==> src/rtl/speicher_zugriff_pkg.sv <==
// ============================================================================
// speicher_zugriff_pkg : shared processor constants (access FSM states, widths)
// Revision: 1.0
// ============================================================================
`default_nettype none

package speicher_zugriff_pkg;

  typedef enum logic [2:0] {
    IDLE      = 3'd0,
    LESEN     = 3'd1,
    WARTEN    = 3'd2,
    SCHREIBEN = 3'd3,
    FERTIG    = 3'd4
  } zustand_t;

  typedef enum logic [1:0] {
    BREITE_BYTE    = 2'b00,
    BREITE_HALB    = 2'b01,
    BREITE_WORT    = 2'b10,
    BREITE_ILLEGAL = 2'b11
  } breite_t;

  localparam int unsigned LANE_BITS = 32;

  function automatic logic ist_ausgerichtet(breite_t breite, logic [1:0] adr_lo);
    case (breite)
      BREITE_BYTE: return 1'b1;
      BREITE_HALB: return ~adr_lo[0];
      BREITE_WORT: return (adr_lo == 2'b00);
      default:     return 1'b0;
    endcase
  endfunction

endpackage

`default_nettype wire

==> src/rtl/speicher_zugriff_if.sv <==
// ============================================================================
// speicher_zugriff_if : request/response bus between a requester and the
//                       memory access unit
// Revision: 1.0
// ============================================================================
`default_nettype none

interface speicher_zugriff_if #(
  parameter int WORDS    = 256,
  parameter int WORDSIZE = 32
);
  localparam int AW = $clog2(WORDS) + 2;

  logic                Start;
  logic                Schreiben;
  logic [1:0]          Breite;
  logic                Vorzeichen;
  logic [AW-1:0]       Adresse;
  logic [WORDSIZE-1:0] DatenRein;
  logic                Bereit;
  logic                Fertig;
  logic                Fehler;
  logic [WORDSIZE-1:0] DatenRaus;

  modport master (
    output Start, Schreiben, Breite, Vorzeichen, Adresse, DatenRein,
    input  Bereit, Fertig, Fehler, DatenRaus
  );

  modport slave (
    input  Start, Schreiben, Breite, Vorzeichen, Adresse, DatenRein,
    output Bereit, Fertig, Fehler, DatenRaus
  );
endinterface

`default_nettype wire

==> src/rtl/speicher_ausrichtung.sv <==
// ============================================================================
// speicher_ausrichtung : little-endian lane extraction/extension for loads
//                        and lane merge for sub-word stores
// Revision: 1.0
// ============================================================================
`default_nettype none

module speicher_ausrichtung
  import speicher_zugriff_pkg::*;
(
  input  breite_t     breite_i,
  input  logic        vorzeichen_i,
  input  logic [1:0]  versatz_i,
  input  logic [31:0] wort_i,
  input  logic [31:0] daten_i,
  output logic [31:0] lade_o,
  output logic [31:0] merge_o
);
  logic [4:0]  w_schieben;
  logic [31:0] w_verschoben;
  logic [31:0] w_maske;

  assign w_schieben   = {versatz_i, 3'b000};
  assign w_verschoben = wort_i >> w_schieben;

  always_comb begin
    lade_o  = wort_i;
    w_maske = 32'hFFFF_FFFF;
    case (breite_i)
      BREITE_BYTE: begin
        lade_o  = {{24{vorzeichen_i & w_verschoben[7]}}, w_verschoben[7:0]};
        w_maske = 32'h0000_00FF << w_schieben;
      end
      BREITE_HALB: begin
        lade_o  = {{16{vorzeichen_i & w_verschoben[15]}}, w_verschoben[15:0]};
        w_maske = 32'h0000_FFFF << w_schieben;
      end
      default: ;
    endcase
    // Store data arrives right-aligned; move it into the addressed lane(s).
    merge_o = (wort_i & ~w_maske) | ((daten_i << w_schieben) & w_maske);
  end

endmodule

`default_nettype wire

==> src/rtl/speicher_zugriff.sv <==
// ============================================================================
// speicher_zugriff : byte/halfword/word load-store unit in front of a
//                    single-port RAM with registered read
// Revision: 1.0
// ============================================================================
`default_nettype none

module speicher_zugriff
  import speicher_zugriff_pkg::*;
#(
  parameter int WORDSIZE = 32,
  parameter int WORDS    = 256
) (
  input  logic                       Clock,
  input  logic                       Reset,
  speicher_zugriff_if.slave          bus,
  output logic                       RamSchreibenAn,
  output logic [WORDSIZE-1:0]        RamDatenRein,
  output logic [$clog2(WORDS)-1:0]   RamAdresse,
  input  logic [WORDSIZE-1:0]        RamDatenRaus
);
  localparam int AW = $clog2(WORDS) + 2;

  zustand_t            zustand_q, zustand_d;
  logic                schreiben_q, schreiben_d;
  breite_t             breite_q, breite_d;
  logic                vorzeichen_q, vorzeichen_d;
  logic [AW-1:0]       adresse_q, adresse_d;
  logic [WORDSIZE-1:0] puffer_q, puffer_d;
  logic [WORDSIZE-1:0] daten_raus_q, daten_raus_d;
  logic                fehler_q, fehler_d;

  logic [31:0]         w_lade;
  logic [31:0]         w_merge;
  logic                w_ok;

  speicher_ausrichtung u_ausrichtung (
    .breite_i     (breite_q),
    .vorzeichen_i (vorzeichen_q),
    .versatz_i    (adresse_q[1:0]),
    .wort_i       (RamDatenRaus),
    .daten_i      (puffer_q),
    .lade_o       (w_lade),
    .merge_o      (w_merge)
  );

  assign w_ok = ist_ausgerichtet(breite_t'(bus.Breite), bus.Adresse[1:0]);

  always_ff @(posedge Clock) begin
    if (Reset) begin
      zustand_q    <= IDLE;
      schreiben_q  <= 1'b0;
      breite_q     <= BREITE_BYTE;
      vorzeichen_q <= 1'b0;
      adresse_q    <= '0;
      puffer_q     <= '0;
      daten_raus_q <= '0;
      fehler_q     <= 1'b0;
    end else begin
      zustand_q    <= zustand_d;
      schreiben_q  <= schreiben_d;
      breite_q     <= breite_d;
      vorzeichen_q <= vorzeichen_d;
      adresse_q    <= adresse_d;
      puffer_q     <= puffer_d;
      daten_raus_q <= daten_raus_d;
      fehler_q     <= fehler_d;
    end
  end

  always_comb begin
    zustand_d    = zustand_q;
    schreiben_d  = schreiben_q;
    breite_d     = breite_q;
    vorzeichen_d = vorzeichen_q;
    adresse_d    = adresse_q;
    puffer_d     = puffer_q;
    daten_raus_d = daten_raus_q;
    fehler_d     = fehler_q;
    case (zustand_q)
      IDLE: begin
        if (bus.Start) begin
          schreiben_d  = bus.Schreiben;
          breite_d     = breite_t'(bus.Breite);
          vorzeichen_d = bus.Vorzeichen;
          adresse_d    = bus.Adresse;
          puffer_d     = bus.DatenRein;
          fehler_d     = ~w_ok;
          if (!w_ok)
            zustand_d = FERTIG;
          else if (bus.Schreiben && (breite_t'(bus.Breite) == BREITE_WORT))
            zustand_d = SCHREIBEN;
          else
            zustand_d = LESEN;
        end
      end
      LESEN: zustand_d = WARTEN;
      WARTEN: begin
        // Sub-word stores keep the merged word in the data buffer for the write.
        if (schreiben_q) begin
          puffer_d  = w_merge;
          zustand_d = SCHREIBEN;
        end else begin
          daten_raus_d = w_lade;
          zustand_d    = FERTIG;
        end
      end
      SCHREIBEN: zustand_d = FERTIG;
      FERTIG:    zustand_d = IDLE;
      default:   zustand_d = IDLE;
    endcase
  end

  assign RamSchreibenAn = (zustand_q == SCHREIBEN);
  assign RamDatenRein   = puffer_q;
  assign RamAdresse     = (zustand_q == IDLE) ? '0 : adresse_q[AW-1:2];

  assign bus.Bereit     = (zustand_q == IDLE);
  assign bus.Fertig     = (zustand_q == FERTIG);
  assign bus.Fehler     = (zustand_q == FERTIG) && fehler_q;
  assign bus.DatenRaus  = daten_raus_q;

endmodule

`default_nettype wire

==> src/flat_wrapper.sv <==
// flat-port wrapper written by rule: the top's interface ports become plain ports
module speicher_zugriff_flat import speicher_zugriff_pkg::*;
#(
  parameter int WORDSIZE = 32,
  parameter int WORDS    = 256
)
  (Clock, Reset, RamSchreibenAn, RamDatenRein, RamAdresse, RamDatenRaus, bus_Start, bus_Schreiben, bus_Breite, bus_Vorzeichen, bus_Adresse, bus_DatenRein, bus_Bereit, bus_Fertig, bus_Fehler, bus_DatenRaus);
  speicher_zugriff_if #(.WORDS(WORDS), .WORDSIZE(WORDSIZE)) bus_i ();
  input  logic Clock;
  input  logic Reset;
  output logic RamSchreibenAn;
  output logic [WORDSIZE-1:0] RamDatenRein;
  output logic [$clog2(WORDS)-1:0] RamAdresse;
  input  logic [WORDSIZE-1:0] RamDatenRaus;
  input wire logic [$bits(bus_i.Start)-1:0] bus_Start;
  input wire logic [$bits(bus_i.Schreiben)-1:0] bus_Schreiben;
  input wire logic [$bits(bus_i.Breite)-1:0] bus_Breite;
  input wire logic [$bits(bus_i.Vorzeichen)-1:0] bus_Vorzeichen;
  input wire logic [$bits(bus_i.Adresse)-1:0] bus_Adresse;
  input wire logic [$bits(bus_i.DatenRein)-1:0] bus_DatenRein;
  output wire logic [$bits(bus_i.Bereit)-1:0] bus_Bereit;
  output wire logic [$bits(bus_i.Fertig)-1:0] bus_Fertig;
  output wire logic [$bits(bus_i.Fehler)-1:0] bus_Fehler;
  output wire logic [$bits(bus_i.DatenRaus)-1:0] bus_DatenRaus;
  assign bus_i.Start = bus_Start;
  assign bus_i.Schreiben = bus_Schreiben;
  assign bus_i.Breite = bus_Breite;
  assign bus_i.Vorzeichen = bus_Vorzeichen;
  assign bus_i.Adresse = bus_Adresse;
  assign bus_i.DatenRein = bus_DatenRein;
  assign bus_Bereit = bus_i.Bereit;
  assign bus_Fertig = bus_i.Fertig;
  assign bus_Fehler = bus_i.Fehler;
  assign bus_DatenRaus = bus_i.DatenRaus;
  speicher_zugriff #(.WORDSIZE(WORDSIZE), .WORDS(WORDS)) u_core (.Clock(Clock), .Reset(Reset), .bus(bus_i), .RamSchreibenAn(RamSchreibenAn), .RamDatenRein(RamDatenRein), .RamAdresse(RamAdresse), .RamDatenRaus(RamDatenRaus));
endmodule
==> config.mk <==
export PLATFORM = ihp-sg13g2
export DESIGN_NAME = speicher_zugriff_flat
export DESIGN_NICKNAME = d
export VERILOG_FILES = /design/src/rtl/speicher_zugriff_pkg.sv /design/src/rtl/speicher_zugriff_if.sv /design/src/rtl/speicher_ausrichtung.sv /design/src/rtl/speicher_zugriff.sv /design/src/flat_wrapper.sv
export SDC_FILE = /design/constraint.sdc
export NUM_CORES = 1
export LEC_CHECK = 0
export BUFFER_PORTS_ARGS = -buffer_cell sg13g2_buf_2
export CAP_MARGIN = 10
export CORE_ASPECT_RATIO = 0.5
export CORE_MARGIN = 35
export CORE_UTILIZATION = 40
export DETAILED_ROUTE_END_ITERATION = 8
export SLEW_MARGIN = 20
export SYNTH_ARGS = -nofsm -noshare
export SYNTH_HDL_FRONTEND = slang
export SYNTH_HIERARCHICAL = 1
export SYNTH_SLANG_ARGS = --single-unit
==> constraint.sdc <==
create_clock -name Clock -period 2.1 [get_ports Clock]
set_input_delay 0.42 -clock Clock [delete_from_list [all_inputs] [get_ports Clock]]
set_output_delay 0.42 -clock Clock [all_outputs]
set_load 0.03 [all_outputs]
==> flow_metrics.tcl, run 1 <==
set metrics [dict create \
    whs_ns 0.286 \
    fin_crit_ns 1.71 \
    ys_warn_count 5 \
    drc 0 \
    tap_cells 0 \
    place_area_sq_mm 0.0125 \
    ctsHoldBuffers 0 \
    rows 29 \
    core_sq_mm 0.0253 \
    die_x_um 301 \
    vias 6427 \
    grt_max_degree 17 \
    chipHeight_um 186 \
    worstSetupStartpointType "register" \
    antenna_found_initial 0 \
    finalHoldViolations 0 \
    numPortBuffers 156 \
    worstPathRequired_ns 1.68 \
    crit_chain "nor3_1 -> buf_1 -> nor2b_1 -> buf_2" \
    syn_avg_cell_area_sq_um 14.6 \
    clkTransAtPathRegs_ns 0.03 \
    end_kind "output port" \
    areaGrowthSynthToFinish_pct 24.8 \
    max_stage_delay_ns 0.32 \
    place_ws_ns 0.514 \
    cp_max_fo 8 \
    postLayoutCellArea_sq_mm 0.0133 \
    synth_seq_cells 82 \
    synthDistinctLibCells 34 \
    nets 1093 \
    slew_violations 0 \
    cts_buffers 17 \
    setup_ws_ns 0.392 \
    clock.fmax_ghz 0.586 \
    insertion_delay_ns 0.30 \
    wl_per_cell_um 32.4 \
    clock_path_buffers 2 \
    track_usage_pct 7.64 \
    ant_nets 0 \
    worst_slew_pin_slew_ns 0.564 \
    grt_pass1_wl_um 48400 \
    seq_area_frac_synth_pct 37.6 \
    viasPerCell 6.28 \
    drv_fanout 1 \
    leakage_nw 807 \
    overflow 0 \
    rsz0062_at_grt "false" \
    setup-tns-final_ns 0 \
    gp_congestion 0.530 \
    cts_tree "done" \
    start_util_pct 42.2 \
    min_path_type "in2reg" \
    drt-total-wl_um 33200 \
    grt_pass1_vias 6440 \
    htree_levels 4 \
    finalSetupViolations 0 \
    min_period_over_period_pct 81.3 \
    dpl.hpwl_um 27700 \
    fin_skew_ns 0.00478 \
    syn_inst 730 \
    nFillCells 1530 \
    violations "max-fanout violations" \
    postCtsSetupBuffers 0 \
    io_pins 157 \
    final_core_util_pct 52.7 \
    clock-sinks 82 \
    slew_headroom_pct 77.5 \
    dieArea_sq_mm 0.0559 \
    setup.worst_path.class "reg2out" \
    drive_gt1_share_pct 17.9 \
    cp_slowest_cell "nor3_1" \
    power_density_mw_per_mm2 361 \
    cp_data_arrival_time_ns 1.29 \
    first_pass_iters 5 \
    status "finished, violations left" \
    drv_cap 0 \
    antenna_cells 0 \
    ir_worst_vdd_uv 7410 \
    root_buffer "buf_8" \
    drtIter0Drc 531 \
    cts.repair.resized 0 \
    synth_area_sq_mm 0.0107 \
]
==> layout by cell type, fill, tap and decap left out, types with 2 or more instances in the layout <==
cell type	instances
buf_2	158
and2_1	18
nand3_1	48
mux4_1	2
a22oi_1	38
a221oi_1	33
a21o_1	30
nor2_2	2
buf_1	103
dfrbpq_1	82
buf_16	16
o21ai_1	105
nor2b_2	2
nand3b_1	34
mux2_1	23
nor3_1	12
nand2b_1	12
nor2b_1	13
and3_1	2
nand4_1	2
nor2_1	12
tiehi	82
a21oi_1	73
or2_1	30
inv_1	59
nand2_1	26
==> cells by family (layout without fill, tap and decap cells) <==
logic type / after synthesis / count (layout) / synth area share [%]
xor+xnor: 1 / 1 / 0.136
flops: 82 / 82 / 37.6
simple gates: 215 / 215 / 19.1
compound gates: 280 / 280 / 27.1
buf+inv: 125 / 338 / 11.2
mux: 26 / 26 / 4.80
other cells: 1 / 82 / 0.0679
==> state kept, by name, indices dropped and copies added, names as in the netlist <==
signal,flops
u_core/adresse_q,10
u_core/RamDatenRein,32
u_core/vorzeichen_q,1
u_core/breite_q,2
u_core/bus.DatenRaus,32
u_core/schreiben_q,1
u_core/fehler_q,1
u_core/zustand_q,3
==> path summary, 6_finish.rpt <==
check | from | endpoint | slack, ns | cells past startpoint
min | Reset | u_core/schreiben_q | 0.29 | 2
min reg2reg | u_core/bus.DatenRaus[7] | u_core/bus.DatenRaus[7] | 0.31 | 2
max reg2reg | u_core/adresse_q[0] | u_core/RamDatenRein[29] | 0.47 | 8
max | u_core/zustand_q[0] | RamAdresse[0] | 0.39 | 4
==> per-stage QoR <==
step                      cells  power (mW)
final                      1024        4.81
after global routing       1024        4.97
after CTS                  1024        4.83
after detailed placement    993        3.11
after global placement      993        3.10
after floorplan             811        2.87
==> critical path, delay by kind of cell (launching register included) <==
| kind | cells | cell delay, ns |
|---|---|---|
| buffers and inverters | 2 | 0.38 |
| flip-flops | 1 | 0.23 |
| AND/OR/NAND/NOR | 2 | 0.39 |
==> cell usage after synthesis (all sizes together) <==
cell type    n  area [sq um]
buf         79           947
a21oi       74           677
nand3       48           435
mux4         2          76.2
and2        18           163
xnor2        1          14.5
inv         46           252
or2         30           272
a21o        30           381
tiehi        1          7.26
or3          1          12.7
mux2        24           437
nand4        2          21.8
nor2        14           109
a221oi      33           479
dfrbpq      82          4020
nor2b       15           143
o21ai      105           953
nor3        13           125
nand2b      12           109
nand2       26           189
nand3b      34           432
a22oi       38           412
and3         2          25.4
==> where the power goes <==
part	switching (mW)	internal [mW]	total (mW)
registers	0.0674	2.22	2.29
clock network	0.545	1.16	1.71
logic	0.492	0.322	0.815
==> metal layers <==
metal	global-route usage [%]	vias up	part of all wire [%]	wire, um
Metal1	-	3175	-	-
Metal2	18.9	2998	53	17500
Metal3	12.2	246	43	14300
Metal4	0.200	8	4.0	1310
Metal5	0.0307	-	0.16	53
==> layout make-up <==
cell class	count	area [sq um]	area share, %
Multi-Input combinational cell	522	5470	41.0
Sequential cell	82	4020	30.1
Clock buffer	17	749	5.62
Inverter	46	252	1.89
Timing Repair Buffer	261	2180	16.3
Tie cell	82	595	4.46
Clock inverter	14	76.2	0.571
No activity file was read; power rests on OpenSTA's default activity.
==> inputs of run 2 (changes only) <==
ABC_AREA = 1   (was not set)
clock period = 1.6 ns   (was 2.1 ns; I/O delays follow)
==> run 2 against run 1 <==
The run still ends with max-fanout violations unresolved; area after synthesis rose by 1.4%; largest cell class unchanged; critical path type is now reg2reg; design area rose by 2.1%; sequential power grew 37%; combinational power up 71%; power is 41% higher; count of clock-buffer cells in the layout is the same; sequential cell count stayed put; clock skew grew 0.0064 ns; highest routed layer unchanged; synthesized cell count is 24% higher; sequential share of layout area fell by 0.62 points; wire length down 3.5%.
==> flow_metrics.tcl, run 2 <==
set metrics [dict create \
    numPortBuffers 156 \
    synth_top_area_share_pct 37.1 \
    tap_cells 0 \
    vias 6482 \
    r2r-end "u_core/RamDatenRein[31]" \
    insertion_delay_ns 0.31 \
    synth_seq_cells 82 \
    r2r_cells 12 \
    reg2reg_slack_ns 0.14 \
    areaGrowthSynthToFinish_pct 25.6 \
    drv_fanout 1 \
    place_area_sq_mm 0.0128 \
    ys_warn_count 5 \
    synth-main-ff-cell "dfrbpq_1" \
    rows 30 \
    holdPathEnd "u_core/bus.DatenRaus[12]" \
    power_frac_seq_pct 46.1 \
    synth_most_common_cell "nand2_1" \
    final_core_util_pct 51.6 \
    power_density_mw_per_mm2 498 \
    rsz0062_at_grt "false" \
    setup-tns-final_ns 0 \
    clock-sinks 82 \
    grt_pass1_wl_um 46400 \
    synth_area_sq_mm 0.0108 \
    fin_cells 1212 \
    drt-total-wl_um 32000 \
    dieArea_sq_mm 0.0565 \
    final_common_cell "nand2_1" \
    postCtsSetupBuffers 0 \
    overflow 0 \
    min_period_over_period_pct 91.3 \
    postLayoutCellArea_sq_mm 0.0136 \
    internal_power_mw 5.01 \
    cts_tree "done" \
    cp_data_arrival_time_ns 1.64 \
    ctsHoldBuffers 0 \
    drive_gt1_share_pct 18.0 \
    antenna_cells 0 \
    finalSetupViolations 0 \
    clock_path_buffers 2 \
    cp_max_fo 8 \
    ant_nets 0 \
    end_kind "register" \
    track_usage_pct 7.26 \
    holdPathStages 2 \
    start_util_pct 41.1 \
    ir_worst_vdd_uv 9800 \
    slew_violations 0 \
    clock.fmax_ghz 0.685 \
    dpl.hpwl_um 27200 \
    clkTransAtPathRegs_ns 0.03 \
    synthDistinctLibCells 23 \
    synth_area_leaders "dfrbpq_1, nand2_1, nor2_1, nand3_1, o21ai_1" \
    leakage_nw 856 \
    viasPerCell 5.35 \
    fin_skew_ns 0.0112 \
    dpl.cell_count 1181 \
    root_buffer "buf_8" \
    nets 1281 \
    drc 0 \
    drv_cap 0 \
    setup.worst_path.class "reg2reg" \
    power_frac_clock_pct 33.4 \
    finalHoldViolations 0 \
    gp_congestion 0.513 \
    synth_top_area_cell "dfrbpq_1" \
    htree_levels 4 \
    r2r-start "u_core/adresse_q[0]" \
    fin_crit_ns 1.46 \
    hp-start "Reset" \
    violations "max-fanout violations" \
    first_pass_iters 4 \
    min_path_type "in2reg" \
    switchingPower_mw 1.77 \
    worst_slew_pin_slew_ns 0.340 \
    core_sq_mm 0.0264 \
    io_pins 157 \
    die_x_um 303 \
    grt_max_degree 17 \
    syn_avg_cell_area_sq_um 11.9 \
    layout_common_cells "nand2_1, buf_2, nor2_1" \
    comb_power_share_pct 20.5 \
    slew_headroom_pct 86.5 \
    cts.repair.resized 0 \
    cts_buffers 17 \
    antenna_found_initial 0 \
    wl_per_cell_um 26.4 \
    sw_frac_of_total_pct 26.1 \
    seq_area_frac_synth_pct 37.1 \
    crit_path_start "u_core/adresse_q[0]" \
    status "finished, violations left" \
    chipHeight_um 186 \
    grt_pass1_vias 6493 \
    synthTopCellsByCount "nand2_1, nor2_1, inv_1" \
    syn_inst 908 \
    worstSetupStartpointType "register" \
    drtIter0Drc 363 \
    worstPathRequired_ns 1.78 \
]
-- run 2: cell type report --
class                   count  area, sq um
inverters                  93          533
repair buffers            255         2200
tie cells                  82          595
clock inverters            14         76.2
flip-flops and latches     82         4020
multi-input cells         669         5450
clock buffers              17          749
fillers                  1656        12800
-- run 2: power by group through the flow --
stage               combinational (mW)  clock [mW]  sequential (mW)
floorplan                        0.872           0             3.22
global placement                  1.36           0             3.15
detailed placement                1.38           0             3.15
CTS                               1.39        2.30             3.13
global route                      1.55        2.37             3.14
finish                            1.39        2.26             3.13
-- run 2: stage by stage --
stage	hold slack, ns	total power, mW	setup slack [ns]
finish	0.169	6.78	0.139
global route	0.133	7.06	0.0272
CTS	0.140	6.81	0.128
detailed placement	0.282	4.53	0.154
global placement	0.279	4.51	0.181
floorplan	0.269	4.09	0.462
-- run 2: worst max-delay path by stage --
| stage | end | slack [ns] | cells after the start |
|---|---|---|---|
| floorplan | bus_Fehler | 0.46 | 3 |
| global placement | u_core/RamDatenRein[31] | 0.18 | 11 |
| detailed placement | u_core/RamDatenRein[31] | 0.15 | 11 |
| CTS | u_core/RamDatenRein[31] | 0.13 | 11 |
| global route | RamAdresse[6] | 0.03 | 6 |
| finish | u_core/RamDatenRein[31] | 0.14 | 12 |
-- run 2: cells by family (layout without fill, tap and decap cells) --
logic type / Yosys count / in the layout / share of synthesized area, %
AOI/OAI and AO/OA: 116 / 116 / 9.97
buffers and inverters: 156 / 379 / 12.7
DFF: 82 / 82 / 37.1
other: 1 / 82 / 0.0669
and+or+nand+nor: 553 / 553 / 40.3
-- run 2: worst max-delay path, cell delays in order (launching register included) --
cell and delay, ns:
dfrbpq_1 0.29, inv_4 0.07, nor2_2 0.07, buf_1 0.18, buf_1 0.21, a22oi_1 0.13
nand2_1 0.06, nand2_1 0.05, o21ai_1 0.05, nand2_1 0.07, nand2_1 0.05, nor2_1 0.05
nor2_1 0.06
-- run 2: per-layer routing --
layer   GRT usage [%]  part of all wire [%]  wire (um)  up-vias
Metal3           11.1                    41      13300      190
Metal5              0                 0.075         24        -
Metal2           18.7                    55      17600     2855
Metal1              -                     -          -     3433
Metal4          0.130                   3.7       1190        4
==> inputs of run 3 (changes only) <==
ABC_AREA = 0   (was 1)
CAP_MARGIN = 20   (was 10)
==> run 3 against run 2 <==
Critical path depth is 4 lower; clock skew is 0.0080 ns lower; highest routed layer unchanged; power is 6.2% lower; wire length is 5.7% higher; critical endpoint is now u_core/bus.DatenRaus[11]; die area is 0.97% lower; first-iteration DRC count is 37% higher; design area is 1.1% lower; sequential cell count stayed put; critical path type unchanged; non-clock buffer count is 18 higher; hold slack better by 0.0020 ns; the run still ends with max-fanout violations unresolved; clock power hardly changed.
==> flow_metrics.tcl, run 3 (same netlist as run 1, synthesis figures left out) <==
set metrics [dict create \
    htree_levels 4 \
    tap_cells 0 \
    track_usage_pct 7.77 \
    antenna_found_initial 0 \
    insertion_delay_ns 0.30 \
    cts_buffers 17 \
    setup-tns-final_ns 0 \
    status "finished, violations left" \
    ir_worst_vdd_uv 11700 \
    finalHoldViolations 0 \
    start_util_pct 42.2 \
    final_core_util_pct 53.2 \
    ant_nets 0 \
    whs_ns 0.171 \
    clock_path_buffers 2 \
    drtIter0Drc 499 \
    holdPathEnd "u_core/schreiben_q" \
    root_buffer "buf_8" \
    clock.fmax_ghz 0.699 \
    nets 1105 \
    hp-start "Reset" \
    drv_fanout 1 \
    slew_violations 0 \
    violations "max-fanout violations" \
    crit_chain "buf_1 -> nor2b_1 -> buf_1 -> a22oi_1 -> nand2b_1 -> a22oi_1 -> nand3_1 -> a21oi_1" \
    dr_wl_metal3_um 14400 \
    antenna_cells 0 \
    dpl.hpwl_um 28100 \
    numPortBuffers 156 \
    wl_metal4_um 1500 \
    r2r_cells 8 \
    drv_cap 0 \
    drc 0 \
    r2r-end "u_core/bus.DatenRaus[11]" \
    fin_skew_ns 0.00319 \
    dieArea_sq_mm 0.0559 \
    power_density_mw_per_mm2 473 \
    first_pass_iters 5 \
    die_x_um 301 \
    worst_slew_pin_slew_ns 0.364 \
    wl_per_cell_um 32.7 \
    min_period_over_period_pct 89.5 \
    clkTransAtPathRegs_ns 0.03 \
    cp_data_arrival_time_ns 1.60 \
    setup.worst_path.class "reg2reg" \
    cp.depth 8 \
    grt_pass1_vias 6404 \
    reg2reg_slack_ns 0.17 \
    holdPathStages 2 \
    overflow 0 \
    grt_pass1_wl_um 48800 \
    chipHeight_um 186 \
    finalSetupViolations 0 \
    wl_metal2_um 17800 \
    cp_max_fo 7 \
    clock-sinks 82 \
    slew_headroom_pct 85.5 \
    final_common_cell "buf_2" \
    vias 6482 \
    areaGrowthSynthToFinish_pct 25.9 \
    leakage_nw 806 \
    rows 29 \
    top_layer "Metal5" \
    rsz0062_at_grt "false" \
    fin_crit_ns 1.43 \
    core_sq_mm 0.0253 \
    totalPowerFinal_mw 6.36 \
    drt-total-wl_um 33800 \
    postCtsSetupBuffers 0 \
    end_kind "register" \
    cp_slowest_cell "dfrbpq_1" \
    crit_family "simple AND/OR/NAND/NOR gates" \
    min_path_type "in2reg" \
    worstPathRequired_ns 1.76 \
    cts_tree "done" \
    gp_congestion 0.536 \
    viasPerCell 6.26 \
    io_pins 157 \
    grt_max_degree 17 \
    drive_gt1_share_pct 18.2 \
    layout_common_cells "buf_2, buf_1, o21ai_1" \
    r2r-start "u_core/adresse_q[0]" \
    worstSetupStartpointType "register" \
    timing.critical_path.buf_inv 2 \
    max_stage_delay_ns 0.24 \
]
run 3: cell types whose count changed in the layout (fill, tap and decap cells not counted), sizes merged, moves of 22 or more:
cell	change
nand3	-32
a22oi	+22
inv	-47
a21o	+30
nor3	-22
mux2	+24
a221oi	+33
o21ai	+25
or2	+30
nand3b	+34
nand2	-241
a21oi	+54
nor2	-134
run 3: what timing repair did:
item	CTS	global route
hold buffers	0	0
setup endpoints to repair	0	1
resized for setup	0	1
run 3: cell type report:
cell class                      count  area [sq um]
Inverter                           46           252
Fill cell                        1499         11800
Clock inverter                     14          76.2
Clock buffer                       17           749
Tie cell                           82           595
Timing Repair Buffer              273          2310
Multi-Input combinational cell    522          5470
Sequential cell                    82          4020
run 3: metrics by stage:
stage               cells  area [sq um]  setup slack [ns]
floorplan             811         11300             0.247
global placement     1005         12600             0.212
detailed placement   1005         12600             0.164
CTS                  1036         13500             0.162
global route         1036         13500            0.0481
finish               1036         13500             0.169
run 3: worst max path at each step:
stage | startpoint | endpoint | slack [ns]
final | u_core/adresse_q[0] | u_core/bus.DatenRaus[11] | 0.17
after detailed placement | u_core/adresse_q[0] | u_core/RamDatenRein[24] | 0.16
after global routing | u_core/adresse_q[1] | u_core/RamDatenRein[25] | 0.05
after CTS | u_core/adresse_q[0] | u_core/RamDatenRein[30] | 0.16
after global placement | u_core/adresse_q[1] | u_core/RamDatenRein[25] | 0.21
after floorplan | u_core/zustand_q[1] | bus_Fehler | 0.25
run 3: power by group:
group	internal, mW	total, mW	switching [mW]
sequential	2.92	3.01	0.0921
clock	1.52	2.26	0.740
combinational	0.438	1.09	0.654
total	4.88	6.36	1.49
run 3: layer usage:
layer,GRT usage [%],vias to the layer above
Metal5,0.0123,-
Metal1,-,3201
Metal3,12.0,282
Metal4,0.0998,15
Metal2,19.8,2984
